$ cat src/rtl/mcp4921_rx.sv
// Receiving end of the MCP4921 DAC link: SPI slave that decodes 16-bit write
// commands, models the input/output register pair, and counts good/bad frames.
module mcp4921_rx #(
    parameter int DATA_WIDTH  = 8,
    parameter int SYNC_STAGES = 2
) (
    input  logic                  clk,
    input  logic                  nres,
    input  logic                  SCK,
    input  logic                  nCS,
    input  logic                  SDI,
    input  logic                  nLDAC,
    output logic                  frame_valid,
    output logic                  frame_err,
    output logic                  ldac_pulse,
    output logic [11:0]           dac_code,
    output logic                  dac_buf,
    output logic                  dac_gain1x,
    output logic                  dac_shdn_n,
    output logic [DATA_WIDTH-1:0] frame_cnt,
    output logic [DATA_WIDTH-1:0] err_cnt
);

    typedef enum logic [1:0] {
        WAIT_IDLE = 2'd0,
        IDLE      = 2'd1,
        SHIFT     = 2'd2,
        CHECK     = 2'd3
    } state_t;

    localparam int I_SCK  = 0;
    localparam int I_NCS  = 1;
    localparam int I_SDI  = 2;
    localparam int I_LDAC = 3;

    localparam logic [4:0]            BITS_MAX = 5'd17;
    localparam logic [4:0]            BITS_OK  = 5'd16;
    localparam logic [DATA_WIDTH-1:0] CNT_MAX  = '1;

    // Each chain: [SYNC_STAGES-1] is the synchronised level, [SYNC_STAGES]
    // is that level one clk later for edge detection.
    logic [3:0][SYNC_STAGES:0] sync_q;
    logic [3:0]                pins;

    logic sck_s, sck_p, ncs_s, ncs_p, sdi_p, ldac_s, ldac_p;
    logic sck_rise, ncs_rise, ldac_fall;

    state_t                state_q, state_d;
    logic [15:0]           shift_q, shift_d;
    logic [4:0]            bitcnt_q, bitcnt_d;
    logic [14:0]           in_q, in_d;
    logic [14:0]           out_q, out_d;
    logic                  auto_q, auto_d;
    logic                  fv_q, fv_d;
    logic                  fe_q, fe_d;
    logic                  lp_q, lp_d;
    logic [DATA_WIDTH-1:0] fcnt_q, fcnt_d;
    logic [DATA_WIDTH-1:0] ecnt_q, ecnt_d;
    logic                  check, good, xfer;

    assign pins = {nLDAC, SDI, nCS, SCK};

    always_ff @(posedge clk) begin
        if (!nres) begin
            sync_q <= '0;
        end else begin
            for (int i = 0; i < 4; i++) begin
                sync_q[i] <= {sync_q[i][SYNC_STAGES-1:0], pins[i]};
            end
        end
    end

    assign sck_s  = sync_q[I_SCK][SYNC_STAGES-1];
    assign sck_p  = sync_q[I_SCK][SYNC_STAGES];
    assign ncs_s  = sync_q[I_NCS][SYNC_STAGES-1];
    assign ncs_p  = sync_q[I_NCS][SYNC_STAGES];
    assign sdi_p  = sync_q[I_SDI][SYNC_STAGES];
    assign ldac_s = sync_q[I_LDAC][SYNC_STAGES-1];
    assign ldac_p = sync_q[I_LDAC][SYNC_STAGES];

    assign sck_rise  = sck_s & ~sck_p;
    assign ncs_rise  = ncs_s & ~ncs_p;
    assign ldac_fall = ~ldac_s & ldac_p;

    // Frame FSM. IDLE starts on the nCS low level rather than the fall edge,
    // so a fall that lands in the CHECK cycle is still picked up one clk later.
    always_comb begin
        state_d  = state_q;
        shift_d  = shift_q;
        bitcnt_d = bitcnt_q;
        check    = 1'b0;
        good     = 1'b0;
        case (state_q)
            WAIT_IDLE: begin
                if (ncs_s) state_d = IDLE;
            end
            IDLE: begin
                if (!ncs_s) begin
                    shift_d  = '0;
                    bitcnt_d = '0;
                    state_d  = SHIFT;
                end
            end
            SHIFT: begin
                if (sck_rise) begin
                    shift_d = {shift_q[14:0], sdi_p};
                    if (bitcnt_q != BITS_MAX) bitcnt_d = bitcnt_q + 5'd1;
                end
                if (ncs_rise) state_d = CHECK;
            end
            CHECK: begin
                check   = 1'b1;
                good    = (bitcnt_q == BITS_OK) && !shift_q[15];
                state_d = IDLE;
            end
            default: state_d = WAIT_IDLE;
        endcase
    end

    // A fall edge during a good CHECK is absorbed by the auto-transfer one clk
    // later, so the output register only ever receives the new word once.
    always_comb begin
        xfer   = auto_q | (ldac_fall & ~good);
        auto_d = good & ~ldac_s;
        in_d   = good ? shift_q[14:0] : in_q;
        out_d  = xfer ? in_q : out_q;
        fv_d   = good;
        fe_d   = check & ~good;
        lp_d   = xfer;
        fcnt_d = fcnt_q;
        ecnt_d = ecnt_q;
        if (good && fcnt_q != CNT_MAX) fcnt_d = fcnt_q + DATA_WIDTH'(1);
        if (check && !good && ecnt_q != CNT_MAX) ecnt_d = ecnt_q + DATA_WIDTH'(1);
    end

    always_ff @(posedge clk) begin
        if (!nres) begin
            state_q  <= WAIT_IDLE;
            shift_q  <= '0;
            bitcnt_q <= '0;
            in_q     <= '0;
            out_q    <= '0;
            auto_q   <= 1'b0;
            fv_q     <= 1'b0;
            fe_q     <= 1'b0;
            lp_q     <= 1'b0;
            fcnt_q   <= '0;
            ecnt_q   <= '0;
        end else begin
            state_q  <= state_d;
            shift_q  <= shift_d;
            bitcnt_q <= bitcnt_d;
            in_q     <= in_d;
            out_q    <= out_d;
            auto_q   <= auto_d;
            fv_q     <= fv_d;
            fe_q     <= fe_d;
            lp_q     <= lp_d;
            fcnt_q   <= fcnt_d;
            ecnt_q   <= ecnt_d;
        end
    end

    assign frame_valid = fv_q;
    assign frame_err   = fe_q;
    assign ldac_pulse  = lp_q;
    assign dac_buf     = out_q[14];
    assign dac_gain1x  = out_q[13];
    assign dac_shdn_n  = out_q[12];
    assign dac_code    = out_q[11:0];
    assign frame_cnt   = fcnt_q;
    assign err_cnt     = ecnt_q;

endmodule

$ cat config.mk
export PLATFORM = asap7
export DESIGN_NAME = mcp4921_rx
export DESIGN_NICKNAME = d
export VERILOG_FILES = /design/src/rtl/mcp4921_rx.sv
export SDC_FILE = /design/constraint.sdc
export NUM_CORES = 1
export LEC_CHECK = 0
export ABC_CLOCK_PERIOD_IN_PS = 335
export BUFFER_PORTS_ARGS = -buffer_cell BUFx4_ASAP7_75t_R
export CAP_MARGIN = 5
export CORE_ASPECT_RATIO = 1.2
export CORE_MARGIN = 1.2
export CORE_UTILIZATION = 59
export CORNER = TC
export DETAILED_ROUTE_END_ITERATION = 10
export GPL_TIMING_DRIVEN = 0
export PLACE_DENSITY = 0.81
export SLEW_MARGIN = 10
export SYNTH_ARGS = -nofsm -noshare
export SYNTH_HDL_FRONTEND = slang
export SYNTH_SLANG_ARGS = --single-unit
export TNS_END_PERCENT = 100
$ cat constraint.sdc
# times in ps, capacitances in fF
create_clock -name clk -period 335 [get_ports clk]
set_input_delay 67 -clock clk [delete_from_list [all_inputs] [get_ports clk]]
set_output_delay 67 -clock clk [all_outputs]
set_load 1 [all_outputs]
==> summary.md, run 1 <==
| Metric | Value |
|---|---|
| CTS tree | built |
| HPWL Detailed | 741 um |
| Row cnt | 38 |
| Cell taking the most area after synthesis | DFFHQNx1 |
| Synth unique cells | 30 |
| Crit Reg-Reg Endpoint | shift_q[11] |
| CP startpoint | state_q[1] |
| Die ar. | 147 um2 |
| Share of cells above drive strength 1 | 0.365 |
| Layout net count | 472 |
| Final period utilization | 0.893 |
| Max Clk Rate | 3.34 GHz |
| Most used standard cell by instance count after synthesis | DFFHQNx1 |
| TritonCTS buffer count | 9 |
| Drt pass-1 iters | 4 |
| Post-cts sizing count | 0 |
| Hold path depth | 2 |
| Worst hold path class | primary input to register |
| Final Max Tran Viols | 0 |
| Detailed-route vias per instance | 7.18 |
| H-tree Lvls | 3 |
| Fin util | 0.710 |
| Worst IR Drop VDD | 3.52 mV |
| GRT overflow | 0 |
| RSZ-0062 raised after global routing | false |
| Global-route wire length before repair | 1.64 mm |
| Fill count | 460 |
| Root Driver | BUFx2 |
| Static Leak | 62.0 nW |
| Core ar. | 90.3 um2 |
| Storage element area | 24.8 um2 |
| Largest net degree at the start of global routing | 15 |
| Vias | 3925 |
| Routability cong. | 0.567 |
| Multi-input gate area | 25.8 um2 |
| Max stage delay on crit path | 60 ps |
| Final Hold Viols | 0 |
| Async SR Flop Fraction | 0 |
| Crit path capture type | register |
| CP max FO | 10 |
| Synth Net Count | 422 |
| WP data arrival | 355 ps |
| Data required, critical path | 391 ps |
| Global Route Usage Sum | 0.0865 |
| Number of global-route vias before repair | 3602 |
| Buffers on Ports | 39 |
| Setup Fix Bufs, Post-CTS | 0 |
| Remaining DRCs | 0 |
| Routed Antenna Nets | 0 |
| IO Pins | 40 |
| Syn Area/Cell | 0.134 um2 |
| Register area share after synthesis | 0.444 |
| Overall die height | 13.1 um |
| Worst R2R Path Depth | 7 |
| Clock tree buffer depth | 2 |
| Area Overhead vs Synth | 14.8% |
| Hold EP | sync_q[0] |
| Status | finished, final reports clean |
| CTS Sinks | 85 |
| Post-synth top flop | DFFHQNx1 |
| Synth cell count leaders | DFFHQNx1, INVx1, OA211x2 |
| Max-cap violations | 0 |
| Number of synthesized register bits | 85 |
| WS Path Type | register to register |
| Fin Clk Skew | 6.46 ps |
| Skew-Pair Late Insertion Delay | 68 ps |
| Crit-path cells | BUFx6f, INVx1, BUFx2, AND4x1, BUFx2, AND4x1, OA21x2 |
| DIE WIDTH | 11.3 um |
| Post-synthesis cell count | 416 |
| Total power | 0.000546 W |
| Relative slew margins | 0.723 |
| Final WL | 1.01 mm |
| CP top delay family | buffers and inverters |
| Slowest CP cell | DFFHQNx1 |
| First DRT Iteration DRCs | 84 |
| Synth top area share | 0.444 |
| Final Setup Violations | 0 |
| Worst flop-to-flop path startpoint | state_q[1] |
| Reg2reg setup slack | 36 ps |
| Startpoint Class | register |
| Worst-path clk slew | 41 ps |
| Final setup TNS | 0 ps |
| Post-synthesis cell area | 55.8 um2 |
| Minimum clock period | 299 ps |
| Initial Util | 0.618 |
| Hold path startpoint | SCK |
| Worst slew pin tran | 88.8 ps |
| # hold bufs at CTS | 0 |
| WL/cell | 1.84 um |
| Pwr Density | 8510 nW/um2 |
| Synth warn | 1 |
| N_diodes | 0 |
| CP Buf/Inv Count | 4 |
| Top post-synthesis cells by area | DFFHQNx1, OA211x2, AOI211x1, INVx1, AND3x1 |
registers in the layout, indices dropped and copies added, names as in the netlist, 2 cells and up:
| name | cells |
|---|---|
| shift_q | 16 |
| in_q | 15 |
| out_q | 15 |
| err_cnt | 8 |
| frame_cnt | 8 |
| bitcnt_q | 5 |
| sync_q | 5 |
| state_q | 2 |
per-stage QoR:
stage               setup slack, ps  hold slack, ps  cells  cell area [um2]
finish                         36.0            17.9    547             64.1
global route                   25.6            10.4    547             64.1
CTS                            36.6            16.1    547             64.1
detailed placement             41.4            49.4    531             62.0
global placement               43.0            49.6    531             62.0
floorplan                      59.1            48.9    416             55.8
worst max path at each step:
stage / to / slack (ps) / cells past startpoint
after floorplan: in_q[4] / 59 / 7
after global placement: shift_q[14] / 43 / 7
after detailed placement: in_q[11] / 41 / 7
after CTS: in_q[11] / 37 / 7
after global routing: in_q[10] / 26 / 7
final: shift_q[11] / 36 / 7
layout by cell type, fill, tap and decap left out, drive strengths merged, types with 5 or more instances in the layout:
| cell type | n |
|---|---|
| BUF | 86 |
| INV | 64 |
| OR4 | 11 |
| DFFHQN | 85 |
| NOR2 | 13 |
| OA211 | 34 |
| NAND2 | 19 |
| OR5 | 6 |
| OR3 | 12 |
| OA21 | 20 |
| AND4 | 19 |
| AND3 | 27 |
| AO21 | 6 |
| AOI211 | 17 |
| AND5 | 6 |
| AOI21 | 5 |
| AND2 | 19 |
per-layer routing:
| layer | GRT usage | routed length (um) |
|---|---|---|
| M7 | 0 | 0 |
| M6 | 0 | 0 |
| M5 | 0.0248 | 25 |
| M4 | 0.0316 | 96 |
| M3 | 0.179 | 512 |
| M2 | 0.185 | 372 |
worst reg2reg max path: cells and delay by family (launching register included):
family          cells  stage delay [ps]
simple gates        2               93
buf+inv             4              114
flops               1               60
compound gates      1               22
power breakdown:
group	internal (W)	switching, W	total [W]	leakage, nW
Clock	0.000109	0.000105	0.000215	2.76
Combinational	0.0000127	0.0000148	0.0000276	40.5
Sequential	0.000302	0.00000182	0.000303	18.7
cells by family (layout without fill, tap and decap cells):
kind of cell	after synthesis	after routing	share of synthesized area
buf+inv	95	150	0.0935
flops	85	85	0.444
compound gates	99	99	0.229
simple gates	137	137	0.233
layout make-up:
| cell class | instances | area share |
|---|---|---|
| buffer | 33 | 0.0391 |
| timing repair buffer | 39 | 0.0621 |
| tap | 76 | 0.0346 |
| inverter | 62 | 0.0423 |
| clock inverter | 2 | 0.00273 |
| sequential | 85 | 0.387 |
| multi-input combinational | 236 | 0.403 |
| clock buffer | 14 | 0.0298 |
No activity file was read; power rests on OpenSTA's default activity.
==> inputs of run 2 (changes only) <==
- CORE_UTILIZATION: 59 -> 35
- PLACE_DENSITY: 0.81 -> unset
==> run 2 against run 1 <==
  * Sequential share of layout area is 0.67 points lower
  * Utilization decreased by 29 points
  * Global-route usage down 2.7 points
  * Via count down 2.1%
  * Clock skew fell by 2.4 ps
  * Hold slack improved by 6.1 ps
  * Critical path depth unchanged
  * Register-to-register slack better by 3 ps
  * Combinational power barely moved
  * Total power up 3.6%
  * Critical endpoint is now shift_q[14]
==> summary.md, run 2 (synthesis results as in run 1) <==
| Metric | Value |
|---|---|
| Relative slew margins | 0.705 (was 0.723) |
| First DRT Iteration DRCs | 111 (was 84) |
| Core ar. | 155 um2 (was 90.3 um2) |
| CTS tree | built (unchanged) |
| WS Path Type | register to register (unchanged) |
| Buffers on Ports | 39 (unchanged) |
| Root Driver | BUFx4 (was BUFx2) |
| Status | finished, final reports clean (unchanged) |
| # hold bufs at CTS | 0 (unchanged) |
| Share of cells above drive strength 1 | 0.365 (unchanged) |
| Static Leak | 62.3 nW (was 62.0 nW) |
| Routed Antenna Nets | 0 (unchanged) |
| Worst hold path class | primary input to register (unchanged) |
| Multi-input gate area | 25.8 um2 (unchanged) |
| Worst-path clk slew | 27 ps (was 41 ps) |
| Max stage delay on crit path | 57 ps (was 60 ps) |
| Post-cts sizing count | 0 (unchanged) |
| TritonCTS buffer count | 9 (unchanged) |
| M3 WL | 531 um (was 512 um) |
| Overall die height | 16.2 um (was 13.1 um) |
| CTS Sinks | 85 (unchanged) |
| M4 wire length | 69 um (was 96 um) |
| Data required, critical path | 389 ps (was 391 ps) |
| Commonest cells after routing, fill and taps aside | DFFHQNx1, INVx1, BUFx4, OA211x2, BUFx2 (was DFFHQNx1, INVx1, BUFx2, BUFx4, OA211x2) |
| N_diodes | 0 (unchanged) |
| Most common cell after layout, fill and taps aside | DFFHQNx1 (unchanged) |
| Max reg flops | 16 (unchanged) |
| Post-DP Area | 62.7 um2 (was 62.0 um2) |
| Remaining DRCs | 0 (unchanged) |
| H-tree Lvls | 3 (unchanged) |
| Final Setup Violations | 0 (unchanged) |
| Total power | 0.000565 W (was 0.000546 W) |
| Regs by FF count | shift_q (16), in_q (15), out_q (15) (unchanged) |
| RSZ-0062 raised after global routing | false (unchanged) |
| Final setup TNS | 0 ps (unchanged) |
| Clock tree buffer depth | 2 (unchanged) |
| Setup Fix Bufs, Post-CTS | 0 (unchanged) |
| Global-route wire length before repair | 1.74 mm (was 1.64 mm) |
| Drt pass-1 iters | 4 (unchanged) |
| Number of global-route vias before repair | 3621 (was 3602) |
| Post-Layout Inst Area | 65.2 um2 (was 64.1 um2) |
| Vias | 3842 (was 3925) |
| Worst IR Drop VDD | 2.21 mV (was 3.52 mV) |
| Detailed-route vias per instance | 6.73 (was 7.18) |
| Most flop-heavy register | shift_q (unchanged) |
| Max Clk Rate | 3.38 GHz (was 3.34 GHz) |
| Fin Clk Skew | 4.07 ps (was 6.46 ps) |
| Wire length on M2 | 432 um (was 372 um) |
| Final Max Tran Viols | 0 (unchanged) |
| Routability cong. | 0.500 (was 0.567) |
| Crit-path cells | BUFx6f, INVx1, BUFx2, AND4x1, BUFx2, AND4x1, OA21x2 (unchanged) |
| GRT overflow | 0 (unchanged) |
| Pwr Density | 8660 nW/um2 (was 8510 nW/um2) |
| WP data arrival | 350 ps (was 355 ps) |
| Global Route Usage Sum | 0.0595 (was 0.0865) |
| Area Overhead vs Synth | 16.8% (was 14.8%) |
| Minimum clock period | 296 ps (was 299 ps) |
| Fill count | 758 (was 460) |
| CP max FO | 10 (unchanged) |
| Final period utilization | 0.884 (was 0.893) |
| IO Pins | 40 (unchanged) |
| Skew-Pair Late Insertion Delay | 65 ps (was 68 ps) |
| Worst slew pin tran | 94.4 ps (was 88.8 ps) |
| Max-cap violations | 0 (unchanged) |
| Crit path capture type | register (unchanged) |
| Startpoint Class | register (unchanged) |
| Final Hold Viols | 0 (unchanged) |
| Row cnt | 50 (was 38) |
| Storage element area | 24.8 um2 (unchanged) |
| Die ar. | 226 um2 (was 147 um2) |
| HPWL Detailed | 782 um (was 741 um) |
| Slowest CP cell | AND4x1 (was DFFHQNx1) |
| WL/cell | 1.86 um (was 1.84 um) |
| Layout net count | 472 (unchanged) |
| Largest net degree at the start of global routing | 16 (was 15) |
| Final WL | 1.06 mm (was 1.01 mm) |
| DIE WIDTH | 13.9 um (was 11.3 um) |
| Initial Util | 0.361 (was 0.618) |
==> run 2: changes by cell type in the layout (fill, tap and decap cells not counted) <==
| cell | before | now |
|---|---|---|
| BUFx10 | 4 | 0 |
| BUFx2 | 39 | 30 |
| BUFx24 | 1 | 2 |
| BUFx4 | 39 | 48 |
| BUFx4f | 0 | 1 |
| CKINVDCx6p67 | 0 | 1 |
| INVx3 | 1 | 2 |
==> run 2: layout make-up <==
class / count / area share
buffer: 33 / 0.0384
inverter: 62 / 0.0416
clock buffer: 12 / 0.0293
timing repair buffer: 39 / 0.0610
clock inverter: 4 / 0.00916
sequential: 85 / 0.380
multi-input combinational: 236 / 0.396
tap: 100 / 0.0447
==> run 2: critical path: cells and delay by family, from the launching register on <==
kind / cells / cell delay [ps]
AOI/OAI and AO/OA: 1 / 22
buffers and inverters: 4 / 115
DFF: 1 / 56
and+or+nand+nor: 2 / 91
==> run 2: through the flow <==
stage	util	instances	hold WS (ps)	setup slack (ps)
6_report	0.422	571	24.0	38.8
5_1_grt	0.422	571	17.6	26.3
4_1_cts	0.422	571	21.5	38.7
3_5_place_dp	0.406	555	49.2	38.0
3_3_place_gp	0.406	555	49.2	39.5
2_1_floorplan	-	416	48.9	59.1
==> run 2: where the power goes <==
| part | internal (W) | total, W | switching [W] | leakage, nW |
|---|---|---|---|---|
| clock | 0.000120 | 0.000233 | 0.000113 | 3.10 |
| sequential | 0.000302 | 0.000304 | 0.00000186 | 18.7 |
| combinational | 0.0000127 | 0.0000276 | 0.0000148 | 40.5 |
| total | 0.000435 | 0.000565 | 0.000130 | 62.3 |
==> run 2: metal layers <==
metal	part of all wire	GRT usage	vias to the layer above
M1	-	-	1567
M2	0.41	0.133	2062
M3	0.50	0.118	178
M4	0.065	0.0182	35
M5	0.028	0.0200	0
M6	0	0	0
M7	0	0	-
==> run 2: path summary, 6_finish.rpt <==
check,startpoint,end,slack (ps),depth (start not counted)
worst min-delay path,nLDAC,sync_q[9],24,2
worst max-delay path,state_q[1],shift_q[14],39,7
worst min register to register,sync_q[3],ncs_s,45,1
worst max register to register,state_q[1],shift_q[14],39,7
==> inputs of run 3 (changes only) <==
- ABC_CLOCK_PERIOD_IN_PS: 335 -> 280
- clock period: 335 -> 280 ps (I/O delays scaled with it)
==> run 3 against run 2 <==
  * Hold slack got worse by 11 ps
  * Flip-flop and latch count is the same
  * Fmax up 7.4%
  * Register-to-register slack worse by 35 ps
  * Global-route usage is essentially flat
  * Total power grew 20%
  * Via count is 1.5% higher
  * Sequential power grew 20%
  * Final cell count rose by 1.2%
  * Utilization grew 0.49 points
  * Non-clock buffer count rose by 7
  * Setup slack got worse by 35 ps
  * Critical path type unchanged
  * Largest cell class unchanged
==> summary.md, run 3 (synthesis results as in run 1) <==
| Metric | Value |
|---|---|
| Commonest cells after routing, fill and taps aside | DFFHQNx1, INVx1, BUFx4, OA211x2 (was DFFHQNx1, INVx1, BUFx4, OA211x2, BUFx2) |
| # hold bufs at CTS | 0 (unchanged) |
| Fill count | 757 (was 758) |
| Pwr Density | 10300 nW/um2 (was 8660 nW/um2) |
| Data required, critical path | 343 ps (was 389 ps) |
| HPWL Detailed | 782 um (unchanged) |
| Global-route wire length before repair | 1.74 mm (about the same) |
| Final Max Tran Viols | 0 (unchanged) |
| Global Route Usage Sum | 0.0593 (was 0.0595) |
| Max reg flops | 16 (unchanged) |
| Relative slew margins | 0.702 (was 0.705) |
| GRT overflow | 0 (unchanged) |
| CTS Sinks | 85 (unchanged) |
| Share of cells above drive strength 1 | 0.377 (was 0.365) |
| H-tree Lvls | 3 (unchanged) |
| Root Driver | BUFx4 (unchanged) |
| Worst slew pin tran | 95.2 ps (was 94.4 ps) |
| N_diodes | 0 (unchanged) |
| CP max FO | 6 (was 10) |
| Number of global-route vias before repair | 3628 (was 3621) |
| DIE WIDTH | 13.9 um (unchanged) |
| Storage element area | 24.8 um2 (unchanged) |
| TritonCTS buffer count | 9 (unchanged) |
| Largest net degree at the start of global routing | 18 (was 16) |
| Post-route setup slack | 4.15 ps (was 38.8 ps) |
| Regs by FF count | shift_q (16), in_q (15), out_q (15) (unchanged) |
| WL/cell | 1.85 um (was 1.86 um) |
| Max stage delay on crit path | 71 ps (was 57 ps) |
| Worst hold path class | primary input to register (unchanged) |
| Vias | 3900 (was 3842) |
| Routed Antenna Nets | 0 (unchanged) |
| Most flop-heavy register | shift_q (unchanged) |
| Final setup TNS | 0 ps (unchanged) |
| WP data arrival | 339 ps (was 350 ps) |
| Max-cap violations | 0 (unchanged) |
| Layout net count | 479 (was 472) |
| Buffers on Ports | 39 (unchanged) |
| Worst IR Drop VDD | 2.65 mV (was 2.21 mV) |
| CTS tree | built (unchanged) |
| Crit-path cells | OR2x2, OR5x1, BUFx6f, OR5x1, OA211x2 (was BUFx6f, INVx1, BUFx2, AND4x1, BUFx2, AND4x1, OA21x2) |
| Fin Clk Skew | 4.30 ps (was 4.07 ps) |
| Worst-path clk slew | 28 ps (was 27 ps) |
| Area Overhead vs Synth | 18.2% (was 16.8%) |
| Placement Setup Slack | -17.0 ps (was 38.0 ps) |
| Drt pass-1 iters | 4 (unchanged) |
| Post-Layout Inst Area | 66.0 um2 (was 65.2 um2) |
| Multi-input gate area | 25.8 um2 (about the same) |
| Clock tree buffer depth | 2 (unchanged) |
| Startpoint Class | register (unchanged) |
| WS Path Type | register to register (unchanged) |
| Overall die height | 16.2 um (unchanged) |
| IO Pins | 40 (unchanged) |
| First DRT Iteration DRCs | 104 (was 111) |
| Post-DP Area | 62.7 um2 (unchanged) |
| Most Frequent Cell on Critical Path | OR5x1 |
| Core ar. | 155 um2 (unchanged) |
| Reg2reg setup slack | 4 ps (was 39 ps) |
| Row cnt | 50 (unchanged) |
| Max Clk Rate | 3.63 GHz (was 3.38 GHz) |
| Skew-Pair Late Insertion Delay | 66 ps (was 65 ps) |
| Static Leak | 64.2 nW (was 62.3 nW) |
| Remaining DRCs | 0 (unchanged) |
| Final Setup Violations | 0 (unchanged) |
| Crit path capture type | register (unchanged) |
| Detailed-route vias per instance | 6.75 (was 6.73) |
| Initial Util | 0.361 (unchanged) |
| Die ar. | 226 um2 (unchanged) |
| Minimum clock period | 276 ps (was 296 ps) |
| Final WL | 1.07 mm (was 1.06 mm) |
| Routability cong. | 0.500 (unchanged) |
| Final Hold Viols | 0 (unchanged) |
| Status | finished, final reports clean (unchanged) |
| Final period utilization | 0.985 (was 0.884) |
| Most common cell after layout, fill and taps aside | DFFHQNx1 (unchanged) |
| Slowest CP cell | DFFHQNx1 (was AND4x1) |
-- run 3: changes by cell type in the layout (fill, tap and decap cells not counted) --
cell,previous run,this run
BUFx4f,1,2
AND4x1,19,18
BUFx2,30,27
BUFx3,2,10
AND4x2,0,1
BUFx6f,1,2
-- run 3: critical path, delay by kind of cell (launching register included) --
kind | cells | cell delay (ps)
AOI/OAI and AO/OA | 1 | 36
buffers and inverters | 1 | 26
DFF | 1 | 71
and+or+nand+nor | 3 | 139
-- run 3: area by class of cell --
cell class | count | share of cell area
multi-input cells | 236 | 0.392
inverters | 62 | 0.0411
plain buffers | 32 | 0.0387
clock buffers | 12 | 0.0289
clock inverters | 4 | 0.00906
well taps | 100 | 0.0442
flip-flops and latches | 85 | 0.376
repair buffers | 47 | 0.0709
-- run 3: where the power goes --
group | leakage [nW] | switching, W | internal, W
registers | 18.7 | 0.00000223 | 0.000362
clock network | 3.10 | 0.000136 | 0.000144
logic | 42.4 | 0.0000180 | 0.0000161
total | 64.2 | 0.000156 | 0.000522
-- run 3: what timing repair did --
item                                   CTS  global route
setup buffers                            2             6
resized for setup                        5             1
endpoints found under the hold margin    0             0
setup endpoints to repair               28            16
pin swaps                                1             1
-- run 3: metal layers --
| layer | global-route usage | routed length (um) | vias up |
|---|---|---|---|
| M1 | - | - | 1581 |
| M3 | 0.118 | 530 | 195 |
| M5 | 0.0200 | 27 | 0 |
| M7 | 0 | 0 | - |
| M2 | 0.133 | 439 | 2091 |
| M6 | 0 | 0 | 0 |
| M4 | 0.0182 | 71 | 33 |
-- run 3: per-stage QoR --
stage               instances  hold WS, ps   util  total power, W
global placement          555         49.2  0.406        0.000413
floorplan                 416         48.9      -        0.000403
finish                    578         12.8  0.427        0.000678
detailed placement        555         49.2  0.406        0.000413
CTS                       572         10.5  0.423        0.000681
global route              578         6.62  0.427        0.000695
-- run 3: final timing paths --
path / start / end / cells after the start
max: state_q[0] / frame_cnt[6] / 5
min: nLDAC / sync_q[9] / 2
max reg2reg: state_q[0] / frame_cnt[6] / 5
min reg2reg: sync_q[3] / ncs_s / 1
